**src/rtl/load_store_unit.sv**
```systemverilog
// Registered RV32I load/store engine for a handshaked, variable-latency data bus.
// Define LSU_MISALIGNED_EN to split misaligned accesses into two word beats.
module load_store_unit #(
  parameter int ADDR_W   = 32,
  parameter int MAX_WAIT = 255
) (
  input  logic              clk,
  input  logic              reset,
  input  logic              req_valid,
  output logic              req_ready,
  input  logic              req_store,
  input  logic [2:0]        req_funct3,
  input  logic [ADDR_W-1:0] req_addr,
  input  logic [31:0]       req_wdata,
  output logic              rsp_valid,
  input  logic              rsp_ready,
  output logic [31:0]       rsp_data,
  output logic [1:0]        rsp_err,
  output logic              mem_req,
  input  logic              mem_gnt,
  output logic [ADDR_W-1:0] mem_addr,
  output logic              mem_we,
  output logic [3:0]        mem_wmask,
  output logic [31:0]       mem_wdata,
  input  logic              mem_rvalid,
  input  logic [31:0]       mem_rdata,
  input  logic              mem_err
);

  typedef enum logic [2:0] {
    IDLE, REQ0, WAIT0, REQ1, WAIT1, RESP
  } state_t;

  localparam logic [1:0] E_OK  = 2'b00;
  localparam logic [1:0] E_MIS = 2'b01;
  localparam logic [1:0] E_BUS = 2'b10;
  localparam logic [1:0] E_ILL = 2'b11;

  localparam int CW = (MAX_WAIT < 2) ? 1 : $clog2(MAX_WAIT + 1);
  localparam logic [CW-1:0] LAST =
    CW'((MAX_WAIT > 0) ? MAX_WAIT - 1 : 0);

  state_t        state_q;
  logic          st_q;
  logic [2:0]    f3_q;
  logic [1:0]    off_q;
  logic [CW-1:0] cnt_q;

`ifdef LSU_MISALIGNED_EN
  logic [31:0]   wdata_q;
  logic [31:0]   beat0_q;
`endif

  function automatic logic illegal_f3(
    input logic       st,
    input logic [2:0] f
  );
    if (st) return f[2] || (f[1:0] == 2'b11);
    return (f == 3'b011) || (f == 3'b110) ||
           (f == 3'b111);
  endfunction

  function automatic logic misal(
    input logic [1:0] sz,
    input logic [1:0] off
  );
    return ((sz == 2'b01) && (off == 2'b11)) ||
           ((sz == 2'b10) && (off != 2'b00));
  endfunction

  // hi selects the upper half of the 8-lane window for beat 1
  function automatic logic [3:0] lane_mask(
    input logic [1:0] sz,
    input logic [1:0] off,
    input logic       hi
  );
    logic [3:0] m;
    logic [7:0] w;
    unique case (1'b1)
      sz == 2'b00: m = 4'b0001;
      sz == 2'b01: m = 4'b0011;
      default:     m = 4'b1111;
    endcase
    w = {4'b0000, m} << off;
    return hi ? w[7:4] : w[3:0];
  endfunction

  function automatic logic [31:0] lane_data(
    input logic [31:0] d,
    input logic [1:0]  off,
    input logic        hi
  );
    logic [63:0] w;
    w = {32'h0, d} << {off, 3'b000};
    return hi ? w[63:32] : w[31:0];
  endfunction

  function automatic logic [31:0] load_fmt(
    input logic [63:0] w,
    input logic [2:0]  f,
    input logic [1:0]  off
  );
    logic [31:0] s;
    logic [31:0] r;
    s = 32'(w >> {off, 3'b000});
    unique case (1'b1)
      f[1:0] == 2'b00:
        r = f[2] ? {24'h0, s[7:0]}
                 : {{24{s[7]}}, s[7:0]};
      f[1:0] == 2'b01:
        r = f[2] ? {16'h0, s[15:0]}
                 : {{16{s[15]}}, s[15:0]};
      default: r = s;
    endcase
    return r;
  endfunction

  assign req_ready = (state_q == IDLE);

  always_ff @(posedge clk or negedge reset) begin
    if (!reset) begin
      state_q   <= IDLE;
      st_q      <= 1'b0;
      f3_q      <= 3'b000;
      off_q     <= 2'b00;
      cnt_q     <= '0;
      rsp_valid <= 1'b0;
      rsp_data  <= 32'h0;
      rsp_err   <= E_OK;
      mem_req   <= 1'b0;
      mem_addr  <= '0;
      mem_we    <= 1'b0;
      mem_wmask <= 4'b0000;
      mem_wdata <= 32'h0;
`ifdef LSU_MISALIGNED_EN
      wdata_q   <= 32'h0;
      beat0_q   <= 32'h0;
`endif
    end else begin
      unique case (state_q)
        IDLE: begin
          if (req_valid) begin
            st_q  <= req_store;
            f3_q  <= req_funct3;
            off_q <= req_addr[1:0];
`ifdef LSU_MISALIGNED_EN
            wdata_q <= req_wdata;
`endif
            if (illegal_f3(req_store, req_funct3)) begin
              state_q   <= RESP;
              rsp_valid <= 1'b1;
              rsp_data  <= 32'h0;
              rsp_err   <= E_ILL;
`ifndef LSU_MISALIGNED_EN
            end else if (misal(req_funct3[1:0],
                               req_addr[1:0])) begin
              state_q   <= RESP;
              rsp_valid <= 1'b1;
              rsp_data  <= 32'h0;
              rsp_err   <= E_MIS;
`endif
            end else begin
              state_q  <= REQ0;
              cnt_q    <= '0;
              mem_req  <= 1'b1;
              mem_addr <= {req_addr[ADDR_W-1:2], 2'b00};
              mem_we   <= req_store;
              mem_wmask <= req_store ?
                lane_mask(req_funct3[1:0],
                          req_addr[1:0], 1'b0) : 4'b0000;
              mem_wdata <= req_store ?
                lane_data(req_wdata,
                          req_addr[1:0], 1'b0) : 32'h0;
            end
          end
        end
        REQ0, REQ1: begin
          if (mem_gnt) begin
            mem_req <= 1'b0;
            state_q <= (state_q == REQ0) ? WAIT0 : WAIT1;
          end else if ((MAX_WAIT != 0) &&
                       (cnt_q == LAST)) begin
            mem_req   <= 1'b0;
            state_q   <= RESP;
            rsp_valid <= 1'b1;
            rsp_data  <= 32'h0;
            rsp_err   <= E_BUS;
          end else begin
            cnt_q <= cnt_q + CW'(1);
          end
        end
        WAIT0: begin
          if (mem_rvalid) begin
            if (mem_err) begin
              state_q   <= RESP;
              rsp_valid <= 1'b1;
              rsp_data  <= 32'h0;
              rsp_err   <= E_BUS;
`ifdef LSU_MISALIGNED_EN
            end else if (misal(f3_q[1:0], off_q)) begin
              beat0_q  <= mem_rdata;
              state_q  <= REQ1;
              cnt_q    <= '0;
              mem_req  <= 1'b1;
              mem_addr <= mem_addr + ADDR_W'(4);
              mem_wmask <= st_q ?
                lane_mask(f3_q[1:0], off_q, 1'b1) : 4'b0000;
              mem_wdata <= st_q ?
                lane_data(wdata_q, off_q, 1'b1) : 32'h0;
`endif
            end else begin
              state_q   <= RESP;
              rsp_valid <= 1'b1;
              rsp_err   <= E_OK;
              rsp_data  <= st_q ? 32'h0 :
                load_fmt({32'h0, mem_rdata}, f3_q, off_q);
            end
          end
        end
`ifdef LSU_MISALIGNED_EN
        WAIT1: begin
          if (mem_rvalid) begin
            state_q   <= RESP;
            rsp_valid <= 1'b1;
            if (mem_err) begin
              rsp_data <= 32'h0;
              rsp_err  <= E_BUS;
            end else begin
              rsp_err  <= E_OK;
              rsp_data <= st_q ? 32'h0 :
                load_fmt({mem_rdata, beat0_q}, f3_q, off_q);
            end
          end
        end
`endif
        RESP: begin
          if (rsp_ready) begin
            rsp_valid <= 1'b0;
            state_q   <= IDLE;
          end
        end
        default: state_q <= IDLE;
      endcase
    end
  end

endmodule

```
**config.mk**
```make
export PLATFORM = asap7
export DESIGN_NAME = load_store_unit
export DESIGN_NICKNAME = d
export VERILOG_FILES = /design/src/rtl/load_store_unit.sv
export SDC_FILE = /design/constraint.sdc
export NUM_CORES = 1
export LEC_CHECK = 0
export ABC_AREA = 1
export ABC_CLOCK_PERIOD_IN_PS = 295
export BUFFER_PORTS_ARGS = -buffer_cell BUFx2_ASAP7_75t_R
export CORE_ASPECT_RATIO = 0.9
export CORE_UTILIZATION = 45
export CORNER = TC
export CTS_BUF_LIST = BUFx2_ASAP7_75t_R BUFx4_ASAP7_75t_R BUFx8_ASAP7_75t_R
export DETAILED_ROUTE_END_ITERATION = 8
export PLACE_DENSITY = 0.72
export SETUP_SLACK_MARGIN = 5.0
export SYNTH_ARGS = -nofsm -noshare
export SYNTH_HDL_FRONTEND = slang
export SYNTH_SLANG_ARGS = --single-unit
```
**constraint.sdc**
```tcl
# times in ps, capacitances in fF
create_clock -name clk -period 295 [get_ports clk]
set_input_delay 14.75 -clock clk [delete_from_list [all_inputs] [get_ports clk]]
set_output_delay 14.75 -clock clk [all_outputs]
set_load 1 [all_outputs]
```
# After elaboration in Yosys (flattened, before gate mapping)
# Cells that the tools add are included.
# Widths: inputs -> output; s select.
# word_totals
regBits,120
latch_bits,0
ram_bits,0
romBits,0
input_bits,107
out_inout_bits,106
elab_cells,126
memories,0
# op_classes
add_sub_neg,1
mul,0
div_mod_pow,0
magnitude_cmp,0
n_eq_ne,23
n_shift,3
muxes,63
bitwise_logic,2
n_reduce_logical,21
# ops
op,n
$mux 32,11
$pmux 32 s3,1
$pmux 32 s2,1
$mux 8,5
$shl 32x5->32,1
$shr 32x5->32,1
$mux 3,8
$mux 4,5
$mux 1,19
$ne 2x2->1 const B,8
$pmux 8 s2,1
$mux 2,7
$pmux 3 s4,1
$reduce_and 6->1,2
$eq 3x2->1 const B,3
$eq 3x3->1 const B,3
$add 8x1->8 const B,1
$eq 8x8->1 const B,1
$pmux 4 s2,1
$reduce_and 4->1,2
$reduce_and 7->1,1
$eq 2x2->1 const B,3
$pmux 2 s3,1
$reduce_and 5->1,1
17 further kinds,25

# Logic depth before layout (Yosys ltp)
# Gate-level depths: netlist of the first run.
# logic_depth
word_depth,11
mapped_depth,10
mapped_depth_nobuf,8

# Worst setup path after synthesis of the first run
# Ideal clock, no wire load.
# synth_path
path_type,register to register
startpoint,register cnt_q[0]
endpoint,register rsp_data[20]
setup_time_ps,23.8
arrival_time_ps,274.9
t_required_ps,271.2
slack_ps,-3.7
stages_incl_launch_ff,9
n_path_buf,1
period_less_slack_ps,298.7
cell_sequence,DFFASRHQNx1 -> INVx1 -> NOR2x1 -> NAND2x1 -> OAI21x1 -> NAND2x2 -> BUFx2 -> OAI21x1 -> OAI21x1
# synth_via
elab_chain_cells,3
# synth_lines
element,line_no,source
from (decl),47,logic [CW-1:0] cnt_q;
from (signal assigned),189,cnt_q <= cnt_q + CW'(1);
$eq 8x8->1,182,(cnt_q == LAST)) begin
$ne 2x2->1 (no line),n/a,
$reduce_and 6->1 (no line),n/a,
to (signal assigned),215,rsp_data <= st_q ? 32'h0 :
to (decl),17,"output logic [31:0] rsp_data,"
# Every way passes these cells.
# A chain may end at the register's enable or synchronous reset.

# Worst setup path in the final report of the first run
# layout_path
startpoint,register state_q[1]
endpoint,register mem_addr[24]
# layout_via
elab_chain_cells,2
# layout_lines
element,line_no,source
from (decl),43,state_t state_q;
from (signal assigned),180,state_q <= (state_q == REQ0) ? WAIT0 : WAIT1;
$logic_not 3->1,140,unique case (state_q)
$reduce_and 4->1 (no line),n/a,
to (signal assigned),166,"mem_addr <= {req_addr[ADDR_W-1:2], 2'b00};"
to (decl),21,"output logic [ADDR_W-1:0] mem_addr,"
# Every way passes these cells.

==> flow_summary.json, run 1 <==
{
  "power.leakage_nw": 121.2,
  "syn_area_per_cell_sq_um": 0.1304,
  "critPathKind": "flip-flop to flip-flop",
  "rsz0062_at_grt": "true",
  "r2r-start": "state_q[1]",
  "crit_chain": "NAND3x2 > NOR2x1 > NAND2x2 > BUFx6f > OA21x2",
  "seqPwrFrac_pct": 27.2,
  "internal_power_mw": 1.535,
  "dr.pass1.iters": 4,
  "yosysSeqAreaShare_pct": 39.91,
  "synth-simple-area-share_pct": 19.30,
  "drv_cap": 0,
  "r2r-end": "mem_addr[24]",
  "power_mw": 2.728,
  "io_buffers": 210,
  "cp_top_family": "simple AND/OR/NAND/NOR gates",
  "final-setup-viol-count": 0,
  "synth_compound_area_share_pct": 29.81,
  "synth_comb_area_leader": "compound AO/OA/AOI/OAI gates",
  "power_density_nw_per_um2": 17030,
  "grt_pass1_vias": 9445,
  "wirelength_mm": 2.817,
  "syn_inst": 874,
  "comb_power_share_pct": 56.2,
  "synth_area_leader_cell": "DFFASRHQNx1",
  "globalplace.congestion": 0.5659,
  "dieArea_sq_um": 321.0,
  "required_ps": 355,
  "clock-sinks": 120,
  "area_delta_synth_final_pct": 40.55,
  "cpPeakStageDelay_ps": 83,
  "netlist_area_sq_um": 114.0,
  "vias_per_cell": 6.285,
  "final_min_period_over_clock_period_pct": 96.51,
  "drt_iter0_drc": 147,
  "fmax_mhz": 3512,
  "grt_max_degree": 40,
  "globalRouteOverflowTotal": 0,
  "die_x_um": 18.78,
  "setup_tns_ps": 0,
  "cp_num_buf_inv": 1,
  "ys_types": 31,
  "worst-r2r-setup-slack_ps": 10,
  "worstMarginPinSlew_ps": 176.0,
  "synth_top_area_share_pct": 39.91,
  "ys_warn_count": 1,
  "cts_tree": "built",
  "slowest_stage": "DFFASRHQNx1",
  "r2r_cells": 5,
  "fillCellCount": 1341,
  "grt_pass1_wl_mm": 4.496,
  "ys_ff_latch": 120,
  "peakVddDrop_mv": 6.153,
  "switching_power_mw": 1.193,
  "clock_latency_ps": 78,
  "numCtsBuffers": 17,
  "clockPowerShare_pct": 16.6,
  "status": "complete, no violations",
  "clock-root-buffer": "BUFx4",
  "core_sq_um": 248.6,
  "cts.path.max_buffers": 2,
  "grt.total_usage_pct": 10.90,
  "netlist_top_cells_count": "OAI21x1 (146), INVx1 (140), DFFASRHQNx1 (120), NAND2x1 (112)",
  "min_path_type": "input port to asynchronous set/reset pin",
  "insertedDiodeCount": 0,
  "startpoint_type": "flip-flop",
  "dominantRegCellSynth": "DFFASRHQNx1",
  "skew_ps": 4.855,
  "min_period_ps": 284.7,
  "h-tree-depth": 4,
  "synth_most_common_cell": "OAI21x1",
  "arrival_ps": 344,
  "io-pin-count": 213,
  "vias": 9918,
  "fp-row-count": 55,
  "clk_pin_slew_worst_paths_ps": 17,
  "drc": 0,
  "drive_gt1_share_pct": 43.19,
  "die_h_um": 17.10,
  "hpwl_mm": 1.990,
  "wl_per_cell_um": 1.785,
  "drv_slew": 0,
  "synth_area_leaders": "DFFASRHQNx1 (40%), OAI21x1 (15%), NAND2x1 (8.6%)",
  "async_flop_share_pct": 100.0,
  "synth_xor_area_share_pct": 0.1407,
  "synth_adder_area_share_pct": 0,
  "num-nets-final": 1562,
  "hold_viol": 0,
  "end_kind": "flip-flop",
  "worst-path-max-fanout": 30,
  "start_util_pct": 45.85,
  "final_antenna_net_count": 0,
  "swShare_pct": 43.72,
  "slew_headroom_pct": 45.01
}
placed cells by master (no fill, tap or decap), drive strengths merged:
master     count
AOI21         28
OR3            5
DFFASRHQN    120
NAND3          1
TIELO          2
CKINVDC        3
NOR3           2
OA21          60
OAI21        146
NAND2        118
AND3          24
INV          159
OR4            2
BUF          516
XNOR2          1
AND4           2
AO21          53
TIEHI        120
OAI22         20
NOR2          62
AND2          24
power groups by stage:
stage | logic [mW] | registers, mW | clock network, mW
2_1_floorplan | 1.10 | 0.733 | 0
3_3_place_gp | 1.38 | 0.747 | 0
3_5_place_dp | 1.38 | 0.749 | 0
4_1_cts | 1.49 | 0.740 | 0.459
5_1_grt | 1.61 | 0.750 | 0.473
6_report | 1.53 | 0.741 | 0.453
worst max path at each step:
stage / from / endpoint / slack, ps / depth (start not counted)
floorplan: cnt_q[0] / rsp_data[20] / 5 / 8
global placement: off_q[0] / rsp_data[25] / 7 / 7
detailed placement: off_q[0] / rsp_data[20] / 2 / 7
CTS: state_q[1] / rsp_data[27] / 5 / 6
global route: state_q[1] / mem_addr[24] / 0.3 / 5
finish: state_q[1] / mem_addr[24] / 10 / 5
through the flow:
step                util (%)  worst slack [ps]  hold WS [ps]  std cells  cell area, sq um
global route           64.44            0.3365        0.4511       1578             160.2
CTS                    63.96             5.229        0.5579       1568             159.0
detailed placement     55.01             1.883         40.18       1301             136.8
floorplan                  -             5.173        -6.413        994             119.3
global placement       55.01             6.639         39.50       1301             136.8
finish                 64.44             10.29         2.673       1578             160.2
per-layer routing:
layer | up-vias | part of all wire, % | GRT usage, % | wire [um]
M2 | 5310 | 35 | 24.43 | 996
M4 | 126 | 11 | 3.410 | 312
M5 | 0 | 3.8 | 2.959 | 106
M3 | 650 | 50 | 22.51 | 1402
M1 | 3832 | - | - | -
M6 | 0 | 0 | 0 | 0
M7 | - | 0 | 0 | 0
flip-flops by register name, indices dropped and copies added, names as in the netlist, 2 cells and up:
| name | flops |
|---|---|
| mem_wdata | 32 |
| rsp_data | 32 |
| mem_addr | 30 |
| cnt_q | 8 |
| mem_wmask | 4 |
| f3_q | 3 |
| state_q | 3 |
| off_q | 2 |
| rsp_err | 2 |
layout make-up:
class | instances | area [sq um] | area share, %
clock buffer | 18 | 2.974 | 1.857
multi-input combinational | 548 | 56.13 | 35.04
timing repair buffer | 498 | 38.24 | 23.87
inverter | 148 | 6.765 | 4.223
tie | 122 | 5.336 | 3.331
sequential | 120 | 45.49 | 28.40
tap | 110 | 3.208 | 2.002
clock inverter | 14 | 2.041 | 1.274
worst min-delay path, cell delays in order:
cell and delay (ps):
BUFx2 13, BUFx2 16, BUFx2 16, BUFx3 21
BUFx6f 29
logic make-up after synthesis:
family          after synthesis
simple gates                240
buf+inv                     204
compound gates              307
other cells                   2
flops                       120
xor+xnor                      1
repair_timing:
action                     CTS  global route
hold buffers               233             1
cloned                       0             1
setup buffers                2             8
setup endpoints to repair    3            76
hold endpoints to repair   146             1
gates resized for setup      0             9
pin swaps                    1             4
No activity file was read; power rests on OpenSTA's default activity.
==> run 2, diff against run 1 <==
Settings changed: GPL_TIMING_DRIVEN set to 0.
==> run 2 against run 1 <==
Effect of this change:
- register-to-register slack worse by 5 ps
- via count up 2.1%
- maximum frequency down 1.7%
- global-route usage up 0.56 points
- combinational power up 13%
- critical path depth up 3
- sequential share of layout area down 1.0 points
- worst setup slack worse by 5.0 ps
- clock power about the same
- final area up 3.7%
- count of clock-buffer cells in the layout down 1
- critical path type unchanged
- critical endpoint is now rsp_data[1]
- highest routed layer is now M7
==> flow_summary.json, run 2 (synthesis gave the netlist of run 1 again) <==
{
  "status": "complete, no violations",
  "clock_latency_ps": 79,
  "cp.depth": 8,
  "critPathKind": "flip-flop to flip-flop",
  "power.leakage_nw": 132.1,
  "mostFrequentLayoutCells": "BUFx2 (466), OAI21x1 (146), INVx1 (138)",
  "h-tree-depth": 4,
  "wirelength_mm": 3.013,
  "top_regs": "mem_wdata (32), rsp_data (32), mem_addr (30)",
  "hold_ws_ps": 5.294,
  "core_sq_um": 248.6,
  "drc": 0,
  "final-setup-viol-count": 0,
  "final_antenna_net_count": 0,
  "setup_ws_ps": 5.314,
  "grt_max_degree": 57,
  "slew_headroom_pct": 61.34,
  "layout_commonest_cell": "BUFx2",
  "end_kind": "flip-flop",
  "die_h_um": 17.10,
  "cp_num_buf_inv": 2,
  "finalNonFillerCells": 1627,
  "drv_slew": 0,
  "die_x_um": 18.78,
  "worst-path-max-fanout": 10,
  "pre_cts_ws_ps": -23.64,
  "r2r-end": "rsp_data[1]",
  "io_buffers": 207,
  "fmax_mhz": 3452,
  "crit_chain": "NOR2x1 > NAND2x1 > OAI21x1 > BUFx3 > NAND2x2 > BUFx6f > OAI21x1 > OAI21x1",
  "grt_pass1_vias": 9678,
  "slowest_stage": "DFFASRHQNx1",
  "hpwl_mm": 2.105,
  "numCtsBuffers": 17,
  "path_common_cell": "OAI21x1",
  "endpoint": "rsp_data[1]",
  "drv_cap": 0,
  "dp_cells": 1313,
  "start_util_pct": 45.85,
  "wl_per_cell_um": 1.852,
  "drive_gt1_share_pct": 45.68,
  "rsz0062_at_grt": "true",
  "cp_top_family": "simple AND/OR/NAND/NOR gates",
  "globalRouteOverflowTotal": 0,
  "dr.pass1.iters": 4,
  "clk_pin_slew_worst_paths_ps": 18,
  "stdcell_area_sq_um": 166.2,
  "area_delta_synth_final_pct": 45.81,
  "dieArea_sq_um": 321.0,
  "r2r_cells": 8,
  "insertedDiodeCount": 0,
  "clock-sinks": 120,
  "startpoint_type": "flip-flop",
  "min_path_type": "input port to flip-flop",
  "num-nets-final": 1611,
  "min_period_ps": 289.7,
  "clock-root-buffer": "BUFx4",
  "required_ps": 353,
  "cpPeakStageDelay_ps": 76,
  "grt_pass1_wl_mm": 4.670,
  "skew_ps": 5.508,
  "grt.total_usage_pct": 11.46,
  "worstMarginPinSlew_ps": 123.7,
  "cts.path.max_buffers": 2,
  "peakVddDrop_mv": 5.874,
  "globalplace.congestion": 0.5785,
  "io-pin-count": 213,
  "final_min_period_over_clock_period_pct": 98.20,
  "worst-r2r-setup-slack_ps": 5,
  "power_density_nw_per_um2": 17510,
  "fp-row-count": 55,
  "r2r-start": "cnt_q[2]",
  "vias": 10130,
  "arrival_ps": 347,
  "drt_iter0_drc": 225,
  "vias_per_cell": 6.226,
  "hold_viol": 0,
  "cts_tree": "built",
  "place_area_sq_um": 138.5,
  "critPathLaunch": "cnt_q[2]"
}
## run 2: cell count changes in the layout (fill, tap and decap cells not counted), moves of 5 or more
| cell | previous run | this run |
|---|---|---|
| NOR2x2 | 2 | 10 |
| BUFx3 | 35 | 48 |
| BUFx12f | 1 | 6 |
| NOR2x1 | 60 | 52 |
| BUFx2 | 444 | 466 |
## run 2: worst register-to-register path, stage delays in order, from the launching register on
cell         delay (ps)
DFFASRHQNx1          76
NOR2x1               28
NAND2x1              24
OAI21x1              25
BUFx3                29
NAND2x2              27
BUFx6f               34
OAI21x1              16
OAI21x1              10
## run 2: area by class of cell
| type | instances | area [sq um] |
|---|---|---|
| tie cells | 122 | 5.336 |
| fillers | 1288 | 82.41 |
| multi-input cells | 548 | 56.66 |
| well taps | 110 | 3.208 |
| clock inverters | 15 | 1.706 |
| inverters | 148 | 6.823 |
| repair buffers | 491 | 37.89 |
| plain buffers | 56 | 6.167 |
| clock buffers | 17 | 2.901 |
| flip-flops and latches | 120 | 45.49 |
## run 2: repair_timing
item                                   4_1_cts  5_1_grt
gates cloned                                 0        3
resized for setup                            8       33
pin swaps                                    6       12
hold buffers                               229        2
setup buffers                               14       34
setup endpoints to repair                  110       87
endpoints found under the hold margin      223        2
## run 2: stage by stage
stage | TNS [ps] | total power [mW] | utilization (%)
finish | 0 | 2.910 | 66.85
global route | -60.68 | 3.012 | 66.85
CTS | 0 | 2.761 | 64.90
detailed placement | -1338 | 2.150 | 55.71
global placement | -1254 | 2.138 | 55.35
floorplan | 0 | 1.829 | -
## run 2: report_power, final
group / internal, mW / switching (mW) / total, mW
clock: 0.218 / 0.233 / 0.451
combinational: 0.821 / 0.906 / 1.73
sequential: 0.624 / 0.107 / 0.731
total: 1.66 / 1.25 / 2.91
## run 2: metal layers
layer | vias to the layer above | wire [um] | track usage, %
M6 | 2 | 0 | 0
M4 | 136 | 324 | 3.410
M3 | 664 | 1515 | 23.55
M1 | 3930 | - | -
M5 | 2 | 115 | 3.246
M2 | 5395 | 1054 | 25.77
M7 | - | 2 | 0.09019
## run 2: how the worst min path moves through the flow
stage	start	endpoint	cells after the start
2_1_floorplan	reset	cnt_q[0]	0
6_report	mem_rdata[29]	rsp_data[29]	6
4_1_cts	req_wdata[15]	mem_wdata[15]	5
5_1_grt	req_wdata[8]	mem_wdata[8]	5
3_5_place_dp	reset	mem_addr[11]	1
3_3_place_gp	req_addr[7]	mem_addr[7]	2
==> run 3, diff against run 2 <==
==> constraint.sdc (replaced) <==
# times in ps, capacitances in fF
create_clock -name clk -period 295 [get_ports clk]
set_input_delay 59 -clock clk [delete_from_list [all_inputs] [get_ports clk]]
set_output_delay 59 -clock clk [all_outputs]
set_load 1 [all_outputs]
==> run 3 against run 2 <==
Effect of this change:
- global-route usage down 0.99 points
- critical path depth grew 2
- worst hold slack improved by 2.1 ps
- worst setup slack got worse by 2.2 ps
- largest cell class unchanged
==> flow_summary.json, run 3 (synthesis gave the netlist of run 1 again) <==
{
  "insertedDiodeCount": 0,
  "wl_per_cell_um": 1.948,
  "fp-row-count": 55,
  "grt_pass1_wl_mm": 4.212,
  "critPathKind": "flip-flop to flip-flop",
  "peakVddDrop_mv": 5.343,
  "setup_tns_ps": 0,
  "cts_tree": "built",
  "globalRouteOverflowTotal": 0,
  "num-nets-final": 1405,
  "io_buffers": 207,
  "grt_max_degree": 57,
  "final-setup-viol-count": 0,
  "clock-root-buffer": "BUFx4",
  "power_density_nw_per_um2": 18410,
  "skew_ps": 5.298,
  "drv_cap": 0,
  "final_antenna_net_count": 0,
  "wirelength_mm": 2.768,
  "dp_cells": 1313,
  "finalNonFillerCells": 1421,
  "clock-sinks": 120,
  "seqCellArea_sq_um": 45.49,
  "drt_iter0_drc": 187,
  "hpwl_mm": 2.105,
  "mostFrequentLayoutCells": "BUFx2 (269), OAI21x1 (146), INVx1 (138)",
  "drc": 0,
  "place_area_sq_um": 138.5,
  "hold_viol": 0,
  "vias": 9161,
  "grt.total_usage_pct": 10.47,
  "setup_ws_ps": 3.157,
  "h-tree-depth": 4,
  "dr.pass1.iters": 4,
  "status": "complete, no violations",
  "required_ps": 352,
  "clk_pin_slew_worst_paths_ps": 18,
  "rsz0062_at_grt": "true",
  "area_delta_synth_final_pct": 31.65,
  "layout_commonest_cell": "BUFx2",
  "slew_headroom_pct": 63.40,
  "io-pin-count": 213,
  "power.leakage_nw": 115.2,
  "stdcell_area_sq_um": 150.0,
  "die_h_um": 17.10,
  "worst-path-max-fanout": 10,
  "worstMarginPinSlew_ps": 117.1,
  "globalplace.congestion": 0.5785,
  "top_regs": "mem_wdata (32), rsp_data (32), mem_addr (30)",
  "final_min_period_over_clock_period_pct": 98.93,
  "arrival_ps": 349,
  "vias_per_cell": 6.447,
  "core_sq_um": 248.6,
  "hold_ws_ps": 7.409,
  "cts.path.max_buffers": 2,
  "fillCellCount": 1396,
  "pre_cts_ws_ps": -24.58,
  "clock_latency_ps": 78,
  "start_util_pct": 45.85,
  "drv_slew": 0,
  "min_path_type": "input port to flip-flop",
  "drive_gt1_share_pct": 36.61,
  "end_kind": "flip-flop",
  "multi_input_area_sq_um": 56.25,
  "min_period_ps": 291.8,
  "dieArea_sq_um": 321.0,
  "startpoint_type": "flip-flop",
  "die_x_um": 18.78,
  "fmax_mhz": 3427,
  "numCtsBuffers": 17,
  "grt_pass1_vias": 8331
}
-- run 3: cell count changes in the layout (fill, tap and decap cells not counted) --
| cell | change |
|---|---|
| BUFx12f | -3 |
| BUFx2 | -197 |
| BUFx3 | -4 |
| BUFx4f | -2 |
| NOR2x1 | +7 |
| NOR2x2 | -7 |
-- run 3: final timing paths --
path / slack (ps) / from / endpoint / depth (start not counted)
setup / recovery: 3 / state_q[0] / rsp_data[16] / 10
hold / removal: 7 / req_funct3[0] / f3_q[0] / 2
setup reg to reg: 3 / state_q[0] / rsp_data[16] / 10
hold reg to reg: 55 / mem_wmask[3] / mem_wmask[3] / 1
max in group asynchronous: 224 / reset / cnt_q[7] / 3
min in group asynchronous: 22 / reset / mem_addr[8] / 3
-- run 3: layout make-up --
type	instances	share of cell area [%]
multi-input combinational	548	37.49
sequential	120	30.32
timing repair buffer	285	14.97
inverter	148	4.548
buffer	56	3.906
tie	122	3.557
tap	110	2.138
clock buffer	17	1.934
clock inverter	15	1.137
-- run 3: through the flow --
stage	utilization, %	power, mW
2_1_floorplan	-	1.829
3_3_place_gp	55.35	2.138
3_5_place_dp	55.71	2.150
4_1_cts	58.29	2.664
5_1_grt	60.36	2.863
6_report	60.36	2.762
-- run 3: worst max-delay path, cell delays in order (launching register included) --
cell and delay [ps]:
DFFASRHQNx1 61, BUFx12 33, INVx8 11, NAND2x2 13
INVx6 12, OAI21x1 23, BUFx3 29, NAND2x2 23
BUFx6f 31, OAI21x1 14, OAI21x1 10
-- run 3: timing repair --
| action | in CTS | in global routing |
|---|---|---|
| setup buffers | 14 | 27 |
| pin swaps | 6 | 17 |
| resized for setup | 7 | 13 |
| gates cloned | 0 | 2 |
| setup endpoints to repair | 111 | 82 |
| hold buffers | 4 | 29 |
| hold endpoints to repair | 13 | 29 |
-- run 3: metal layers --
metal  global-route usage (%)  vias up  wire length (um)
M2                      24.24     4901              1012
M5                      3.077        0               114
M7                          0        -                 0
M6                          0        0                 0
M1                          -     3519                 -
M4                      3.892      132               317
M3                      20.31      609              1323
-- run 3: where the power goes --
| part | leakage (nW) | switching, mW | total [mW] | internal (mW) |
|---|---|---|---|---|
| logic | 90.0 | 0.862 | 1.58 | 0.719 |
| clock network | 5.78 | 0.233 | 0.451 | 0.218 |
| registers | 19.4 | 0.106 | 0.730 | 0.624 |
| total | 115 | 1.20 | 2.76 | 1.56 |
